==> src/rtl/regfile_write_arbiter_if.sv <==
// Writeback request channel: one requester presents a destination register and
// its data, and holds them until the arbiter answers with ready.
interface regfile_write_arbiter_if #(
  parameter int DATA_W = 32,
  parameter int ADDR_W = 5
);
  logic              valid;
  logic              ready;
  logic [ADDR_W-1:0] addr;
  logic [DATA_W-1:0] data;

  // Requester side: drives the request, observes the grant.
  modport master (
    output valid,
    output addr,
    output data,
    input  ready
  );

  // Arbiter side: observes the request, drives the grant.
  modport slave (
    input  valid,
    input  addr,
    input  data,
    output ready
  );
endinterface

==> src/rtl/regfile_write_arbiter.sv <==
// Shares the register file's single write port between two writeback requesters
// (A = ALU, B = load / multi-cycle unit) with round-robin arbitration, and keeps
// a busy scoreboard of reserved destinations for RAW hazard detection in decode.
module regfile_write_arbiter #(
  parameter int DATA_W = 32,
  parameter int ADDR_W = 5,
  parameter int NREG   = 32
) (
  input  logic                   clk,
  input  logic                   rst_n,
  regfile_write_arbiter_if.slave a_if,
  regfile_write_arbiter_if.slave b_if,
  input  logic                   rsv_valid,
  input  logic [ADDR_W-1:0]      rsv_addr,
  input  logic [ADDR_W-1:0]      ra,
  input  logic [ADDR_W-1:0]      rb,
  output logic                   ra_busy,
  output logic                   rb_busy,
  output logic                   RegWrite,
  output logic [ADDR_W-1:0]      rc,
  output logic [DATA_W-1:0]      dc,
  output logic                   last_grant
);

  localparam logic [NREG-1:0] ONE_HOT_0 = {{(NREG-1){1'b0}}, 1'b1};

  logic              a_ready_s;
  logic              b_ready_s;
  logic              hs_s;
  logic [ADDR_W-1:0] win_addr_s;
  logic [DATA_W-1:0] win_data_s;
  logic [NREG-1:0]   set_mask_s;
  logic [NREG-1:0]   clr_mask_s;

  logic              regwrite_d,   regwrite_q;
  logic [ADDR_W-1:0] rc_d,         rc_q;
  logic [DATA_W-1:0] dc_d,         dc_q;
  logic              last_grant_d, last_grant_q;
  logic [NREG-1:0]   busy_d,       busy_q;

  // Round-robin grant: on contention the side that did not win last time goes.
  always_comb begin
    a_ready_s = 1'b0;
    b_ready_s = 1'b0;
    if (!rst_n) begin
      a_ready_s = 1'b0;
      b_ready_s = 1'b0;
    end else if (a_if.valid && b_if.valid) begin
      if (last_grant_q) begin
        a_ready_s = 1'b1;
      end else begin
        b_ready_s = 1'b1;
      end
    end else begin
      a_ready_s = a_if.valid;
      b_ready_s = b_if.valid;
    end
  end

  // Next-state for the output stage and the scoreboard; a reservation wins
  // over a same-edge clear so the newer producer keeps the register busy.
  always_comb begin
    hs_s       = a_ready_s | b_ready_s;
    win_addr_s = a_ready_s ? a_if.addr : b_if.addr;
    win_data_s = a_ready_s ? a_if.data : b_if.data;
    set_mask_s = (rsv_valid && (rsv_addr != {ADDR_W{1'b0}})) ? (ONE_HOT_0 << rsv_addr)
                                                             : {NREG{1'b0}};
    clr_mask_s = hs_s ? (ONE_HOT_0 << win_addr_s) : {NREG{1'b0}};
    busy_d     = ((busy_q & ~clr_mask_s) | set_mask_s) & ~ONE_HOT_0;
    regwrite_d   = 1'b0;
    rc_d         = rc_q;
    dc_d         = dc_q;
    last_grant_d = last_grant_q;
    if (hs_s) begin
      // Register 0 is hard-wired zero: the slot is consumed but nothing is written.
      regwrite_d   = (win_addr_s != {ADDR_W{1'b0}});
      rc_d         = win_addr_s;
      dc_d         = win_data_s;
      last_grant_d = b_ready_s;
    end else begin
      regwrite_d   = 1'b0;
      rc_d         = rc_q;
      dc_d         = dc_q;
      last_grant_d = last_grant_q;
    end
  end

  // State registers with synchronous active-low reset; A has first priority.
  always_ff @(posedge clk) begin
    if (!rst_n) begin
      regwrite_q   <= 1'b0;
      rc_q         <= {ADDR_W{1'b0}};
      dc_q         <= {DATA_W{1'b0}};
      last_grant_q <= 1'b1;
      busy_q       <= {NREG{1'b0}};
    end else begin
      regwrite_q   <= regwrite_d;
      rc_q         <= rc_d;
      dc_q         <= dc_d;
      last_grant_q <= last_grant_d;
      busy_q       <= busy_d;
    end
  end

  assign a_if.ready = a_ready_s;
  assign b_if.ready = b_ready_s;
  assign RegWrite   = regwrite_q;
  assign rc         = rc_q;
  assign dc         = dc_q;
  assign last_grant = last_grant_q;
  assign ra_busy    = busy_q[ra];
  assign rb_busy    = busy_q[rb];

endmodule
==> src/flat_wrapper.sv <==
// flat-port wrapper written by rule: the top's interface ports become plain ports
module regfile_write_arbiter_flat 
#(
  parameter int DATA_W = 32,
  parameter int ADDR_W = 5,
  parameter int NREG   = 32
)
  (clk, rst_n, rsv_valid, rsv_addr, ra, rb, ra_busy, rb_busy, RegWrite, rc, dc, last_grant, a_if_valid, a_if_addr, a_if_data, a_if_ready, b_if_valid, b_if_addr, b_if_data, b_if_ready);
  regfile_write_arbiter_if #(.DATA_W(DATA_W), .ADDR_W(ADDR_W)) a_if_i ();
  regfile_write_arbiter_if #(.DATA_W(DATA_W), .ADDR_W(ADDR_W)) b_if_i ();
  input  logic clk;
  input  logic rst_n;
  input  logic rsv_valid;
  input  logic [ADDR_W-1:0] rsv_addr;
  input  logic [ADDR_W-1:0] ra;
  input  logic [ADDR_W-1:0] rb;
  output logic ra_busy;
  output logic rb_busy;
  output logic RegWrite;
  output logic [ADDR_W-1:0] rc;
  output logic [DATA_W-1:0] dc;
  output logic last_grant;
  input wire logic [$bits(a_if_i.valid)-1:0] a_if_valid;
  input wire logic [$bits(a_if_i.addr)-1:0] a_if_addr;
  input wire logic [$bits(a_if_i.data)-1:0] a_if_data;
  output wire logic [$bits(a_if_i.ready)-1:0] a_if_ready;
  input wire logic [$bits(b_if_i.valid)-1:0] b_if_valid;
  input wire logic [$bits(b_if_i.addr)-1:0] b_if_addr;
  input wire logic [$bits(b_if_i.data)-1:0] b_if_data;
  output wire logic [$bits(b_if_i.ready)-1:0] b_if_ready;
  assign a_if_i.valid = a_if_valid;
  assign a_if_i.addr = a_if_addr;
  assign a_if_i.data = a_if_data;
  assign a_if_ready = a_if_i.ready;
  assign b_if_i.valid = b_if_valid;
  assign b_if_i.addr = b_if_addr;
  assign b_if_i.data = b_if_data;
  assign b_if_ready = b_if_i.ready;
  regfile_write_arbiter #(.DATA_W(DATA_W), .ADDR_W(ADDR_W), .NREG(NREG)) u_core (.clk(clk), .rst_n(rst_n), .a_if(a_if_i), .b_if(b_if_i), .rsv_valid(rsv_valid), .rsv_addr(rsv_addr), .ra(ra), .rb(rb), .ra_busy(ra_busy), .rb_busy(rb_busy), .RegWrite(RegWrite), .rc(rc), .dc(dc), .last_grant(last_grant));
endmodule
==> config.mk <==
export PLATFORM = asap7
export DESIGN_NAME = regfile_write_arbiter_flat
export DESIGN_NICKNAME = d
export VERILOG_FILES = /design/src/rtl/regfile_write_arbiter_if.sv /design/src/rtl/regfile_write_arbiter.sv /design/src/flat_wrapper.sv
export SDC_FILE = /design/constraint.sdc
export NUM_CORES = 1
export LEC_CHECK = 0
export BUFFER_PORTS_ARGS = -buffer_cell BUFx3_ASAP7_75t_R
export CAP_MARGIN = 25
export CELL_PAD_IN_SITES_DETAIL_PLACEMENT = 2
export CELL_PAD_IN_SITES_GLOBAL_PLACEMENT = 2
export CORE_UTILIZATION = 33
export CORNER = WC
export CTS_CLUSTER_DIAMETER = 10
export DETAILED_ROUTE_END_ITERATION = 6
export HOLD_SLACK_MARGIN = 3.0
export PLACE_DENSITY = 0.79
export REMOVE_ABC_BUFFERS = 1
export SYNTH_ARGS = -nofsm -noshare
export SYNTH_HDL_FRONTEND = slang
export SYNTH_SLANG_ARGS = --single-unit
==> constraint.sdc <==
# times in ps, capacitances in fF
create_clock -name clk -period 515 [get_ports clk]
set_input_delay 0 -clock clk [delete_from_list [all_inputs] [get_ports clk]]
set_output_delay 0 -clock clk [all_outputs]
set_load 2 [all_outputs]
==> asap7_excerpts/config.mk <==
# From asap7/config.mk (excerpt)
# A value set with ?= is a default, which the design's own settings replace.
export DONT_USE_CELLS          = *x1p*_ASAP7* *xp*_ASAP7*
export DONT_USE_CELLS          += SDF* ICG*
export IO_PLACER_H             ?= M4
export IO_PLACER_V             ?= M5
export PLACE_DENSITY ?= 0.60
export MIN_ROUTING_LAYER       ?= M2
export MIN_CLK_ROUTING_LAYER   ?= M4
export MAX_ROUTING_LAYER       ?= M7
==> asap7_excerpts/tech.lef <==
# From asap7/lef/asap7_tech_1x_201209.lef (excerpt)
LAYER M1
  TYPE ROUTING ;
  DIRECTION VERTICAL ;
  PITCH 0.036 ;
  WIDTH 0.018 ;
END M1
LAYER M2
  TYPE ROUTING ;
  DIRECTION HORIZONTAL ;
  WIDTH 0.018 ;
  PITCH 0.045 0.036 ;
END M2
LAYER M3
  TYPE ROUTING ;
  DIRECTION VERTICAL ;
  PITCH 0.036 ;
  WIDTH 0.018 ;
END M3
LAYER M4
  TYPE ROUTING ;
  DIRECTION HORIZONTAL ;
  PITCH 0.048 ;
  WIDTH 0.024 ;
END M4
LAYER M5
  TYPE ROUTING ;
  DIRECTION VERTICAL ;
  PITCH 0.048 ;
  WIDTH 0.024 ;
END M5
LAYER M6
  TYPE ROUTING ;
  DIRECTION HORIZONTAL ;
  PITCH 0.064 ;
  WIDTH 0.032 ;
END M6
LAYER M7
  TYPE ROUTING ;
  DIRECTION VERTICAL ;
  PITCH 0.064 ;
  WIDTH 0.032 ;
  TYPE ROUTING ;
  DIRECTION VERTICAL ;
END M7
# From asap7/lef/asap7sc7p5t_28_R_1x_220121a.lef (excerpt)
SITE asap7sc7p5t
  CLASS CORE ;
  SIZE 0.054 BY 0.270 ;
END asap7sc7p5t
==> asap7_excerpts/setRC.tcl <==
# From asap7/setRC.tcl (excerpt)
# kohm/um and fF/um, for estimates until the routed wires are extracted.
set_layer_rc -layer M2 -resistance 4.62311E-02 -capacitance 1.84542E-01
set_layer_rc -layer M3 -resistance 3.63251E-02 -capacitance 1.53955E-01
set_layer_rc -layer M4 -resistance 2.03083E-02 -capacitance 1.89434E-01
set_layer_rc -layer M5 -resistance 1.93005E-02 -capacitance 1.71593E-01
set_layer_rc -layer M6 -resistance 1.18619E-02 -capacitance 1.76146E-01
set_layer_rc -layer M7 -resistance 1.25311E-02 -capacitance 1.47030E-01
set_wire_rc -signal -resistance 3.23151E-02 -capacitance 1.73323E-01
set_wire_rc -clock -resistance 5.13971E-02 -capacitance 1.44549E-01
==> asap7_excerpts/cells.lib <==
/* An excerpt, not the whole library; the values are those that the flow read. It holds, for a
   selection of cell families, the type with the most instances after synthesis of the first run.
   Some cells of the worst setup path after layout of the first run are included. Delay tables are
   given for some arcs of that path, cut to the rows and columns near its slews and loads. Further
   tables are examples, with their first few index points only. Units and nominal conditions, the
   same in each file, are given once. Other cells, attributes and tables are omitted. */
/* asap7/lib/NLDM/asap7sc7p5t_INVBUF_RVT_SS_nldm_220122.lib.gz */
library (asap7sc7p5t_INVBUF_RVT_SS_nldm_211120) {
  delay_model : table_lookup;
  capacitive_load_unit (1,ff);
  leakage_power_unit : "1pW";
  time_unit : "1ps";
  voltage_unit : "1V";
  nom_temperature : 100;
  nom_voltage : 0.63;
  operating_conditions (PVT_0P63V_100C) {
    process : 1;
    temperature : 100;
    voltage : 0.63;
  }
  lu_table_template (delay_template_7x7_x1) {
    variable_1 : input_net_transition;
    variable_2 : total_output_net_capacitance;
  }
  cell (BUFx3_ASAP7_75t_R) {
    area : 0.08748;
    pin (Y) {
      direction : output;
      function : "A";
      max_capacitance : 92.16;
      timing () {
        related_pin : "A";
        timing_sense : positive_unate;
        timing_type : combinational;
        cell_rise (delay_template_7x7_x1) {
          index_1 ("20, 40");
          index_2 ("1.44, 2.88");
          values ( \
            "27.1431, 30.8771", \
            "33.8486, 37.6256" \
          );
        }
      }
    }
    pin (A) {
      direction : input;
      capacitance : 0.587707;
      rise_capacitance : 0.587656;
      fall_capacitance : 0.587707;
    }
  }
  cell (INVx1_ASAP7_75t_R) {
    area : 0.04374;
    leakage_power () {
      value : 707.158;
    }
    pin (Y) {
      direction : output;
      function : "!A";
      max_capacitance : 46.08;
      timing () {
        related_pin : "A";
        timing_sense : negative_unate;
        timing_type : combinational;
        cell_rise (delay_template_7x7_x1) {
          index_1 ("80, 160");
          index_2 ("0.72, 1.44");
          values ( \
            "26.7299, 36.0015", \
            "35.0102, 47.861" \
          );
        }
      }
    }
    pin (A) {
      direction : input;
      capacitance : 0.578766;
      rise_capacitance : 0.578766;
      fall_capacitance : 0.578112;
    }
  }
}
/* asap7/lib/NLDM/asap7sc7p5t_OA_RVT_SS_nldm_211120.lib.gz */
library (asap7sc7p5t_OA_RVT_SS_nldm_211120) {
  cell (OA211x2_ASAP7_75t_R) {
    area : 0.11664;
    leakage_power () {
      value : 2244.72;
    }
    pin (Y) {
      direction : output;
      function : "(A1 * B * C) + (A2 * B * C)";
      max_capacitance : 92.16;
    }
    pin (A1) {
      direction : input;
      capacitance : 0.452518;
      rise_capacitance : 0.450054;
      fall_capacitance : 0.452518;
    }
    pin (A2) {
      direction : input;
      capacitance : 0.481403;
      rise_capacitance : 0.481403;
      fall_capacitance : 0.480953;
    }
    pin (B) {
      direction : input;
      capacitance : 0.364942;
      rise_capacitance : 0.364942;
      fall_capacitance : 0.359935;
    }
    pin (C) {
      direction : input;
      capacitance : 0.375156;
      rise_capacitance : 0.375156;
      fall_capacitance : 0.368269;
    }
  }
}
/* asap7/lib/NLDM/asap7sc7p5t_SEQ_RVT_SS_nldm_220123.lib */
library (asap7sc7p5t_SEQ_RVT_SS_nldm_220123) {
  lu_table_template (delay_template_7x7) {
    variable_1 : input_net_transition;
    variable_2 : total_output_net_capacitance;
  }
  power_lut_template (passive_power_template_7x1) {
    variable_1 : input_transition_time;
  }
  cell (DFFHQNx1_ASAP7_75t_R) {
    area : 0.2916;
    leakage_power () {
      value : 3148.24;
    }
    pin (QN) {
      direction : output;
      function : "IQN";
      max_capacitance : 46.08;
      timing () {
        related_pin : "CLK";
        timing_sense : non_unate;
        timing_type : rising_edge;
        cell_fall (delay_template_7x7) {
          index_1 ("20, 40, 80");
          index_2 ("1.44, 2.88, 5.76");
          values ( \
            "82.6789, 95.7604, 114.813", \
            "89.5065, 102.591, 121.647", \
            "100.137, 113.216, 132.27" \
          );
        }
      }
    }
    pin (CLK) {
      direction : input;
      capacitance : 0.446638;
      rise_capacitance : 0.446567;
      fall_capacitance : 0.446638;
      internal_power () {
        when : "(!D * !QN)";
        fall_power (passive_power_template_7x1) {
          index_1 ("5, 10, 20");
          values ( \
            "0.451302, 0.449199, 0.445102" \
          );
        }
      }
    }
    pin (D) {
      direction : input;
      capacitance : 0.524726;
      rise_capacitance : 0.524726;
      fall_capacitance : 0.518657;
    }
    ff (IQN,IQNN) {
      clocked_on : "CLK";
      next_state : "!D";
    }
  }
}
/* asap7/lib/NLDM/asap7sc7p5t_SIMPLE_RVT_SS_nldm_211120.lib.gz */
library (asap7sc7p5t_SIMPLE_RVT_SS_nldm_211120) {
  lu_table_template (delay_template_7x7_x1) {
    variable_1 : input_net_transition;
    variable_2 : total_output_net_capacitance;
  }
  cell (NAND2x1_ASAP7_75t_R) {
    area : 0.08748;
    leakage_power () {
      value : 1019.9;
    }
    pin (Y) {
      direction : output;
      function : "(!A) + (!B)";
      max_capacitance : 46.08;
      timing () {
        related_pin : "A";
        timing_sense : negative_unate;
        timing_type : combinational;
        cell_fall (delay_template_7x7_x1) {
          index_1 ("80, 160");
          index_2 ("2.88, 5.76, 11.52");
          values ( \
            "37.6811, 52.6073, 78.271", \
            "48.7152, 67.6634, 98.083" \
          );
        }
      }
    }
    pin (A) {
      direction : input;
      capacitance : 0.924899;
      rise_capacitance : 0.924899;
      fall_capacitance : 0.89242;
    }
    pin (B) {
      direction : input;
      capacitance : 0.924444;
      rise_capacitance : 0.924352;
      fall_capacitance : 0.924444;
    }
  }
}
## Yosys cells after proc, flatten, opt, wreduce, memory -nomap -nowiden

Index checks and enable logic that the tools add are counted.

- Input bits: 94
- Flip-flop bits (word level): 71
- Output and inout port bits: 43
- Logic and storage cells: 33

- Shifts and indexed selects: 2
- Bitwise logic cells: 4
- Reductions and logical operators: 5
- $lt $le $gt $ge: 2
- Mux-type cells: 14

Operators with widths:

| cell | number |
|---|---|
| $mux 32 | 3 |
| $shl 1x5->32 const A | 2 |
| $and 32x32->32 | 1 |
| $not 32->32 | 1 |
| $or 32x32->32 | 1 |
| $lt 5x6->1 const B | 2 |
| $bmux 1 s5 | 2 |
| $reduce_bool 5->1 | 2 |
| $mux 1 | 8 |
| $mux 5 | 1 |
| $logic_and 1x1->1 | 2 |
| $reduce_and 2->1 | 1 |
| $or 1x1->1 | 1 |

## Depth between registers and ports, before layout

Gate-level depths: netlist of the first run.

- Depth in word-level cells: 9
- Gate-level depth with buffers: 9
- Gate-level depth less buffers: 5

## Worst setup path after synthesis of the first run

No wires, ideal clock.

- Path kind: register to register
- Start point: register u_core.last_grant_q, in the netlist u_core.last_grant
- End point: register u_core.busy_q[7]
- Required time: 507.1 ps
- Path slack: 88.0 ps
- Cell stages (with the launch flop): 8
- Clock period less this slack: 427.0 ps
- Setup time: 7.9 ps
- Data arrival time: 419.1 ps
- Path buffers: 2
- Cells stage by stage: DFFHQNx1 AND2x4 BUFx4f OR3x2 AO221x1 OR4x1 OA211x2 BUFx6f

- Cells in the longest elaborated chain, start to end: 9
- Elaborated cells on any way between the ends: 13
- Classes of those cells: shift: 1; mux: 8; bitwise: 4

RTL lines:

| item | line | text |
|---|---|---|
| start: declaration | regfile_write_arbiter.sv:38 | `logic last_grant_d, last_grant_q;` |
| start signal: assignment | regfile_write_arbiter.sv:100 | `last_grant_q <= last_grant_d;` |
| $mux 1 | regfile_write_arbiter.sv:49 | `if (last_grant_q) begin` |
| $mux 1 | regfile_write_arbiter.sv:48 | `end else if (a_if.valid && b_if.valid) begin` |
| $mux 1 | regfile_write_arbiter.sv:45 | `if (!rst_n) begin` |
| $mux 5 | regfile_write_arbiter.sv:64 | `win_addr_s = a_ready_s ? a_if.addr : b_if.addr;` |
| $shl 1x5->32 | regfile_write_arbiter.sv:68 | `clr_mask_s = hs_s ? (ONE_HOT_0 << win_addr_s) : {NREG{1'b0}};` |
| $mux 32 (*) | regfile_write_arbiter.sv:68 |  |
| $not 32->32 (*) | regfile_write_arbiter.sv:69 | `busy_d = ((busy_q & ~clr_mask_s) \| set_mask_s) & ~ONE_HOT_0;` |
| $and 32x32->32 (*) | regfile_write_arbiter.sv:69 |  |
| $or 32x32->32 (*) | regfile_write_arbiter.sv:69 |  |
| end signal: assignment | regfile_write_arbiter.sv:95 | `busy_q <= {NREG{1'b0}};` |
| end signal: assignment | regfile_write_arbiter.sv:101 | `busy_q <= busy_d;` |
| end: declaration | regfile_write_arbiter.sv:39 | `logic [NREG-1:0] busy_d, busy_q;` |

Mark *: on every way between the ends. The rest lies on a longest branch, timed or not.
A chain may end at the register's enable or synchronous reset.

## Worst setup path in the final report of the first run

- Start point: register u_core.last_grant_q, in the netlist u_core.last_grant
- End point: output port a_if_ready

- Cells in the longest elaborated chain, start to end: 3

RTL lines:

| item | line | text |
|---|---|---|
| $mux 1 | regfile_write_arbiter.sv:49 |  |
| $mux 1 | regfile_write_arbiter.sv:48 |  |
| $mux 1 | regfile_write_arbiter.sv:45 |  |
| end: declaration | flat_wrapper.sv:26 | `output wire logic [$bits(a_if_i.ready)-1:0] a_if_ready;` |

No other way between the ends.

## Cells and area after synthesis of the first run, for the excerpt's cell types

Cells by type:

| cell type | number | area of all instances (sq um) |
|---|---|---|
| INVx1 | 94 | 4.112 |
| DFFHQNx1 | 70 | 20.412 |
| NAND2x1 | 63 | 5.511 |
| OA211x2 | 58 | 6.765 |
| BUFx3 | 2 | 0.175 |
| other types (28) | 277 | 27.804 |
| all cells | 564 | 64.779 |

## Worst setup path after layout of the first run, arc by arc

Loads are pin plus wire capacitance. Wire resistance can move a delay away from a plain table lookup.

- Path kind: register to output
- Clock arrival at the launching flip-flop: 92.4 ps

Arcs:

| cell type | pins | edge in and out | input wire delay (ps) | slew at the input (ps) | load (fF) | arc delay (ps) | output arrival (ps) |
|---|---|---|---|---|---|---|---|
| DFFHQNx1 | CLK -> QN | rise -> fall | 0.0 | 34.0 | 4.06 | 108.1 | 200.5 |
| NAND2x1 | A -> Y | fall -> rise | 0.4 | 68.5 | 7.63 | 82.9 | 283.7 |
| NAND2x1 | A -> Y | rise -> fall | 0.8 | 127.6 | 3.78 | 49.5 | 334.0 |
| BUFx4 | A -> Y | fall -> fall | 0.3 | 58.2 | 24.43 | 85.3 | 419.5 |
| INVx1 | A -> Y | fall -> rise | 8.3 | 84.3 | 0.82 | 28.5 | 456.3 |
| BUFx3 | A -> Y | rise -> rise | 0.1 | 34.2 | 2.25 | 33.9 | 490.3 |

- Data arrival time: 490.5 ps
- Required time: 515.0 ps
- Path slack: 24.5 ps

==> impl_metrics.tcl, run 1 <==
set metrics [dict create \
    cp.arrival_ps 491 \
    place_congestion 0.569 \
    p_leak_nw 1130 \
    ys_seq_area_share_pct 31.5 \
    crit_type "reg -> out" \
    max-cap-violations 0 \
    core_area_sq_um 192 \
    p_sw_uw 99.0 \
    fin_skew_ps 6.13 \
    yosysWarningCount 1 \
    multi_input_area_sq_um 36.0 \
    clk_pin_slew_ps 34 \
    viasPerCell 6.90 \
    synth_ff_type "DFFHQNx1" \
    diodes 0 \
    dpl_worst_slack_ps 97.7 \
    cts_tree "built" \
    routedWlPerCell_um 2.72 \
    clockRootBuffer "BUFx4" \
    min_period_ps 491 \
    ff_latch_area_sq_um 20.4 \
    final_nets 904 \
    first_pass_iters 4 \
    finalSetupViolations 0 \
    p_seq_share_pct 42.2 \
    path_cells "NAND2x1, NAND2x1, BUFx4, INVx1, BUFx3" \
    slew_violations 0 \
    setup_slack_ps 24.5 \
    whs_path_depth 4 \
    layout.filler_cells 1339 \
    p_per_area_nw_per_um2 3770 \
    ctsLongestPathBuffers 2 \
    start_kind "flip-flop" \
    ir_drop_mv 1.30 \
    start_util_pct 33.8 \
    rsz0062_at_grt "no" \
    die_h_um 16.0 \
    swShare_pct 29.8 \
    internal_power_uw 232 \
    drt_iter0_markers 157 \
    grt_pass1_wl_mm 3.78 \
    crit_path_end_kind "output port" \
    fin_crit_sh_pct 95.2 \
    cp_slowest_cell "DFFHQNx1" \
    cp_common_cell "NAND2x1" \
    netlist_area_sq_um 64.8 \
    synth.most_common_cell "INVx1" \
    cts_setup_buffers 0 \
    cts_buffers 9 \
    drive_gt1_share_pct 54.2 \
    drc 0 \
    htreeDepth 3 \
    crit_fanout 33 \
    pwr-share-comb_pct 30.6 \
    async_flop_share_pct 0 \
    slew_headroom_pct 44.4 \
    setup_tns_ps 0 \
    grt_max_degree 34 \
    ff2ff_path_depth 5 \
    grt_pass1_vias 6482 \
    ant_nets 0 \
    synth_commonest_cells "94 x INVx1, 70 x DFFHQNx1, 63 x NAND2x1" \
    hold_violations 0 \
    clockPowerShare_pct 27.2 \
    tightest_slew_ps 178 \
    synth_area_per_cell_sq_um 0.115 \
    synthCells 564 \
    clock_latency_ps 92 \
    worstHoldPathType "in -> reg" \
    cts_sinks 70 \
    num_vias 6316 \
    slowest_delay_ps 108 \
    status "completed" \
    synth_top_cells_by_area "DFFHQNx1 32%, OA211x2 10%, NAND2x1 8.5%, OA21x2 7.6%, INVx1 6.3%" \
    grt-ovfl-total 0 \
    synth_top_area_share_pct 31.5 \
    crit_required_ps 515 \
    yosysTopAreaCell "DFFHQNx1" \
    die_x_um 16.0 \
    max_freq_ghz 2.04 \
    die_area_sq_um 256 \
    grtUsageTotal_pct 11.7 \
    utilization_pct 46.0 \
    post-dp-hpwl_mm 1.49 \
    wirelength_mm 2.49 \
    rows 51 \
    port_buffers 136 \
    whs_ps 7.90 \
    ys_ff_latch 70 \
    synth.distinct_cells 33 \
    syn2layout_area_growth_pct 36.1 \
    ioPinCount 137 \
]
-- cells by family (layout without fill, tap and decap cells) --
logic type             count (synthesis)  after routing  synth area share (%)
buffers and inverters                146            396                  12.9
AOI/OAI and AO/OA                    184            184                  32.5
and+or+nand+nor                      164            164                  23.0
DFF                                   70             70                  31.5
-- through the flow --
step | area, sq um | total power [mW] | instances
2_1_floorplan | 60.6 | 0.191 | 513
3_3_place_gp | 75.9 | 0.224 | 757
6_report | 88.2 | 0.333 | 916
5_1_grt | 88.2 | 0.341 | 916
3_5_place_dp | 75.9 | 0.226 | 757
4_1_cts | 88.1 | 0.327 | 916
-- power by group through the flow --
| stage | registers [mW] | clock network (mW) | logic [mW] |
|---|---|---|---|
| final | 0.140 | 0.0904 | 0.102 |
| after CTS | 0.139 | 0.0896 | 0.0978 |
| after global routing | 0.141 | 0.0945 | 0.106 |
| after floorplan | 0.143 | 0 | 0.0470 |
| after detailed placement | 0.144 | 0 | 0.0815 |
| after global placement | 0.144 | 0 | 0.0802 |
-- worst paths after layout --
check	start	to	slack, ps
worst max-delay path	u_core.last_grant$_SDFFE_PN1P_	a_if_ready	24
worst min register to register	u_core.busy_q[14]$_SDFF_PN0_	u_core.busy_q[14]$_SDFF_PN0_	98
worst min-delay path	rsv_addr[0]	u_core.busy_q[13]$_SDFF_PN0_	8
worst max register to register	u_core.last_grant$_SDFFE_PN1P_	u_core.busy_q[1]$_SDFF_PN0_	80
-- layer usage --
| layer | vias to the layer above | share of wire, % | global-route usage, % | routed length [um] |
|---|---|---|---|---|
| M3 | 388 | 49 | 24.0 | 1220 |
| M2 | 3436 | 37 | 24.2 | 922 |
| M5 | 0 | 3.2 | 3.19 | 79 |
| M4 | 65 | 11 | 5.37 | 275 |
| M7 | - | 0 | 0 | 0 |
| M1 | 2427 | - | - | - |
| M6 | 0 | 0 | 0 | 0 |
-- final cells by class --
| class | instances | share of cell area [%] |
|---|---|---|
| clock buffer | 13 | 1.77 |
| tap | 102 | 3.37 |
| sequential | 70 | 23.2 |
| clock inverter | 2 | 0.165 |
| multi-input combinational | 348 | 40.8 |
| timing repair buffer | 286 | 26.0 |
| inverter | 95 | 4.73 |
-- cells in the final DEF (no fill, tap or decap) --
cell,count
AO22x1,3
BUFx2,147
AOI21x1,12
INVx1,94
BUFx4,10
AO32x1,13
BUFx3,138
AND2x4,3
INVx3,2
NOR2x1,17
DFFHQNx1,70
BUFx4f,2
NAND2x1,63
OA31x2,1
BUFx10,2
AO222x2,4
OR3x1,16
AND3x1,25
AOI221x1,1
AOI22x1,3
OR3x2,1
NAND2x2,1
AO21x2,1
AND2x2,15
OR5x1,2
OR4x1,15
AO221x1,5
OA211x2,58
OA21x2,48
INVx2,1
AO21x1,28
AO211x2,4
OR2x2,3
AND4x1,3
OAI21x1,3
-- critical path, delay by kind of cell (launching register included) --
family | cells | cell delay, ps
buffers and inverters | 3 | 148
and+or+nand+nor | 2 | 132
DFF | 1 | 108
-- sequential cells by signal, indices dropped and copies added, names as in the netlist --
| register | cells |
|---|---|
| u_core.busy_q | 31 |
| u_core.dc | 32 |
| u_core.last_grant | 1 |
| u_core.rc | 5 |
| u_core.RegWrite | 1 |
-- timing repair --
action	4_1_cts	5_1_grt
gates resized for setup	0	2
hold buffers	144	0
endpoints found under the hold margin	63	0
setup endpoints to repair	0	1
Power figures use the tool's default switching activity.
==> inputs of run 2 (changes only) <==
- CORE_UTILIZATION: 33 -> 30
- PLACE_DENSITY: 0.79 -> 0.75
- clock period: 515 -> 440 ps (I/O delays scaled with it)
==> impl_metrics.tcl, run 2 (synthesis results as in run 1) <==
set metrics [dict create \
    clockRootBuffer "BUFx4" \
    route.m3.wl_mm 1.36 \
    max-cap-violations 0 \
    tightest_slew_ps 128 \
    final_common_cell "BUFx2" \
    wirelength_mm 2.52 \
    crit_fanout 3 \
    setup_tns_ps 0 \
    drc 0 \
    cts_sinks 70 \
    place_congestion 0.554 \
    syn2layout_area_growth_pct 37.8 \
    drive_gt1_share_pct 55.3 \
    start_util_pct 30.4 \
    setup_slack_ps 2.07 \
    die_x_um 16.7 \
    largest_reg_flops 32 \
    final_nets 914 \
    grt-ovfl-total 0 \
    max_freq_ghz 2.28 \
    crit_type "reg -> out" \
    utilization_pct 41.8 \
    wl_m2_um 892 \
    core_area_sq_um 213 \
    die_area_sq_um 279 \
    grt_pass1_wl_mm 3.76 \
    grt_max_degree 59 \
    internal_power_uw 265 \
    drt_iter0_markers 126 \
    status "completed" \
    p_per_area_nw_per_um2 4280 \
    swShare_pct 30.3 \
    p_sw_uw 116 \
    ant_nets 0 \
    slew_headroom_pct 60.0 \
    clockPowerShare_pct 25.6 \
    first_pass_iters 4 \
    ctsLongestPathBuffers 2 \
    p_leak_nw 1140 \
    start_kind "flip-flop" \
    viasPerCell 6.69 \
    grtUsageTotal_pct 10.9 \
    hold_violations 0 \
    crit_required_ps 440 \
    final_cell_mix "158 x BUFx2, 137 x BUFx3, 93 x INVx1, 70 x DFFHQNx1, 61 x NAND2x1" \
    post-dp-hpwl_mm 1.52 \
    worstHoldPathType "in -> reg" \
    rsz0062_at_grt "yes" \
    slew_violations 0 \
    cts_buffers 9 \
    routedWlPerCell_um 2.70 \
    finalSetupViolations 0 \
    cp.arrival_ps 438 \
    routed-wl-m4_um 189 \
    p_seq_share_pct 42.9 \
    fin_crit_sh_pct 99.5 \
    clk_pin_slew_ps 36 \
    diodes 0 \
    htreeDepth 3 \
    cts_tree "built" \
    num_vias 6238 \
    clock_latency_ps 92 \
    grt_pass1_vias 6557 \
    crit_path_end_kind "output port" \
    ioPinCount 137 \
    dpl_worst_slack_ps 28.4 \
    min_period_ps 438 \
    die_h_um 16.7 \
    rows 54 \
    ir_drop_mv 1.57 \
    fin_skew_ps 5.85 \
    pwr-share-comb_pct 31.4 \
    port_buffers 136 \
]
-- run 2: changes by cell type in the layout (fill, tap and decap cells not counted), sizes merged --
cell,before,now
BUF,299,309
INV,97,98
-- run 2: layer usage --
metal	vias up	GRT usage, %	share of wire (%)
M1	2448	-	-
M2	3441	20.1	35
M3	283	25.3	54
M4	66	4.45	7.5
M5	0	2.55	3.0
M6	0	0	0
M7	-	0	0
-- run 2: worst max-delay path: stages, from the launching register on --
cell and delay [ps]:
DFFHQNx1 101, NOR2x1 28, AO21x1 38, AO222x2 65, OR4x1 53, AND4x1 29, BUFx3 29
-- run 2: area by class of cell --
type,count,area (sq um)
flip-flops and latches,70,20.4
inverters,95,4.18
fillers,1436,124
clock inverters,3,0.219
repair buffers,296,23.8
well taps,108,3.15
clock buffers,13,1.34
multi-input cells,348,36.1
-- run 2: worst paths after layout --
check                                               startpoint                      endpoint  slack [ps]  depth (start not counted)
worst min-delay path                              a_if_addr[4]    u_core.RegWrite$_SDFF_PN0_           8                          5
worst min register to register    u_core.busy_q[10]$_SDFF_PN0_  u_core.busy_q[10]$_SDFF_PN0_          97                          2
worst max register to register  u_core.last_grant$_SDFFE_PN1P_   u_core.busy_q[7]$_SDFF_PN0_          18                          5
worst max-delay path              u_core.busy_q[20]$_SDFF_PN0_                       ra_busy           2                          6
-- run 2: repair_timing --
action,CTS,global route
pin swaps,14,4
gates cloned,0,0
setup buffers,2,0
hold endpoints to repair,62,0
hold buffers,150,0
resized for setup,0,6
endpoints found under the setup margin,2,29
-- run 2: power groups by stage --
| stage | Combinational, mW | Sequential [mW] | Clock [mW] |
|---|---|---|---|
| 5_1_grt | 0.125 | 0.164 | 0.104 |
| 3_3_place_gp | 0.0944 | 0.168 | 0 |
| 2_1_floorplan | 0.0549 | 0.168 | 0 |
| 3_5_place_dp | 0.0959 | 0.169 | 0 |
| 6_report | 0.120 | 0.164 | 0.0980 |
| 4_1_cts | 0.116 | 0.163 | 0.0983 |
-- run 2: per-stage QoR --
stage / area [sq um] / power, mW / std cells / hold WS, ps
final: 89.2 / 0.382 / 933 / 8.32
after global routing: 89.2 / 0.393 / 933 / 4.59
after CTS: 89.1 / 0.377 / 933 / 4.68
after detailed placement: 76.4 / 0.265 / 765 / 40.8
after global placement: 76.4 / 0.263 / 765 / 40.5
after floorplan: 60.6 / 0.223 / 513 / 2.86
==> inputs of run 3 (changes only) <==
- ABC_AREA: unset -> 1
- PLACE_DENSITY: 0.75 -> 0.74
==> impl_metrics.tcl, run 3 <==
set metrics [dict create \
    fin_cells 965 \
    ir_drop_mv 1.54 \
    die_x_um 16.9 \
    worstHoldPathType "in -> reg" \
    slew_violations 0 \
    fin_crit_sh_pct 96.5 \
    max-cap-violations 0 \
    grtUsageTotal_pct 11.1 \
    diodes 0 \
    clock_latency_ps 94 \
    cts_buffers 9 \
    port_buffers 136 \
    htreeDepth 3 \
    final_nets 946 \
    grt_pass1_wl_mm 3.91 \
    synth_top_area_share_pct 30.6 \
    synth_ff_type "DFFHQNx1" \
    crit_type "reg -> reg" \
    synth_area_per_cell_sq_um 0.119 \
    yosysTopAreaCell "DFFHQNx1" \
    core_area_sq_um 217 \
    num_vias 6576 \
    final_cell_mix "171 x BUFx2, 141 x BUFx3, 115 x OA21x2, 95 x INVx1, 70 x DFFHQNx1" \
    clk_pin_slew_ps 37 \
    hold_violations 0 \
    wl_m2_um 937 \
    rsz0062_at_grt "no" \
    crit_path_end_kind "flip-flop" \
    post-dp-hpwl_mm 1.56 \
    crit_required_ps 505 \
    netlist_area_sq_um 66.6 \
    clockRootBuffer "BUFx4" \
    rows 54 \
    final_common_cell "BUFx2" \
    drc 0 \
    start_util_pct 30.8 \
    ant_nets 0 \
    viasPerCell 6.81 \
    drt_iter0_markers 68 \
    ys_ff_latch 70 \
    total_power_uw 437 \
    first_pass_iters 4 \
    ioPinCount 137 \
    synth_top_cells_by_area "DFFHQNx1 31%, OA21x2 18%, AOI21x1 10%, OAI21x1 9.6%, INVx1 6.3%" \
    slew_headroom_pct 26.7 \
    placed_cells 775 \
    routed-wl-m4_um 219 \
    start_kind "flip-flop" \
    crit_fanout 6 \
    routedWlPerCell_um 2.72 \
    synthCells 561 \
    grt_max_degree 39 \
    wirelength_mm 2.63 \
    utilization_pct 44.0 \
    die_h_um 16.9 \
    cp.arrival_ps 489 \
    p_leak_nw 1190 \
    place_congestion 0.563 \
    async_flop_share_pct 0 \
    setup_tns_ps 0 \
    drive_gt1_share_pct 54.8 \
    yosysWarningCount 1 \
    tightest_slew_ps 235 \
    min_period_ps 424 \
    finalSetupViolations 0 \
    status "completed" \
    route.m3.wl_mm 1.41 \
    largest_reg_flops 32 \
    synth_commonest_cells "115 x OA21x2, 96 x INVx1, 70 x DFFHQNx1" \
    post_dp_cell_area_sq_um 79.5 \
    cts_tree "built" \
    design_area_sq_um 95.2 \
    grt-ovfl-total 0 \
    p_per_area_nw_per_um2 4580 \
    max_freq_ghz 2.36 \
    cts_sinks 70 \
    fin_skew_ps 6.82 \
    ctsLongestPathBuffers 2 \
    synth.most_common_cell "OA21x2" \
    grt_pass1_vias 6744 \
    ys_seq_area_share_pct 30.6 \
    layout.filler_cells 1474 \
    syn2layout_area_growth_pct 43.0 \
    die_area_sq_um 286 \
    synth.distinct_cells 19 \
]
-- run 3: metal layers --
layer	GRT usage (%)	share of wire (%)
M4	4.93	8.3
M7	0	0
M2	21.4	36
M5	2.64	2.5
M3	24.8	53
M6	0	0
-- run 3: final timing paths --
check                                      start                           end  slack, ps  depth (start not counted)
setup / recovery  u_core.last_grant$_SDFFE_PN1P_  u_core.busy_q[27]$_SDFF_PN0_         16                          8
hold / removal                     a_if_data[19]    u_core.dc[19]$_SDFFE_PN0P_         11                          5
setup reg to reg  u_core.last_grant$_SDFFE_PN1P_  u_core.busy_q[27]$_SDFF_PN0_         16                          8
hold reg to reg      u_core.busy_q[5]$_SDFF_PN0_   u_core.busy_q[5]$_SDFF_PN0_        101                          3
-- run 3: area by class of cell --
class,instances,area [sq um],share of cell area [%]
Clock buffer,16,2.19,2.30
Sequential cell,70,20.4,21.4
Timing Repair Buffer,321,26.2,27.5
Inverter,98,4.33,4.55
Tap cell,108,3.15,3.31
Multi-Input combinational cell,352,39.0,40.9
-- run 3: critical path: stages (launching register included) --
cell and delay, ps:
DFFHQNx1 105, NAND2x2 42, BUFx3 49, NAND3x1 24, NAND2x1 40, NOR2x2 48, NAND3x1 41, OAI21x1 24
AOI21x1 20
-- run 3: per-stage QoR --
| step | hold slack (ps) | worst slack (ps) |
|---|---|---|
| floorplan | 17.1 | -47.0 |
| detailed placement | 40.9 | 0.727 |
| CTS | 4.77 | -0.805 |
| global route | 4.05 | 2.49 |
| global placement | 40.4 | 5.33 |
| finish | 11.1 | 15.6 |
-- run 3: what timing repair did --
| item | 4_1_cts | 5_1_grt |
|---|---|---|
| pin swaps | 0 | 3 |
| hold endpoints to repair | 67 | 1 |
| gates resized for setup | 0 | 8 |
| setup buffers | 4 | 10 |
| setup endpoints to repair | 18 | 33 |
| hold buffers | 159 | 1 |
-- run 3: cells by family after synthesis --
| family | count (synthesis) | share of synthesized area [%] |
|---|---|---|
| AO/OA/AOI/OAI | 263 | 42.1 |
| buffers and inverters | 139 | 11.4 |
| flip-flops | 70 | 30.6 |
| AND/OR/NAND/NOR | 89 | 15.9 |
-- run 3: where the power goes --
| part | total (mW) | switching, mW | internal, mW |
|---|---|---|---|
| sequential | 0.162 | 0.00417 | 0.158 |
| clock | 0.128 | 0.0555 | 0.0727 |
| combinational | 0.146 | 0.0710 | 0.0739 |
| total | 0.437 | 0.131 | 0.305 |
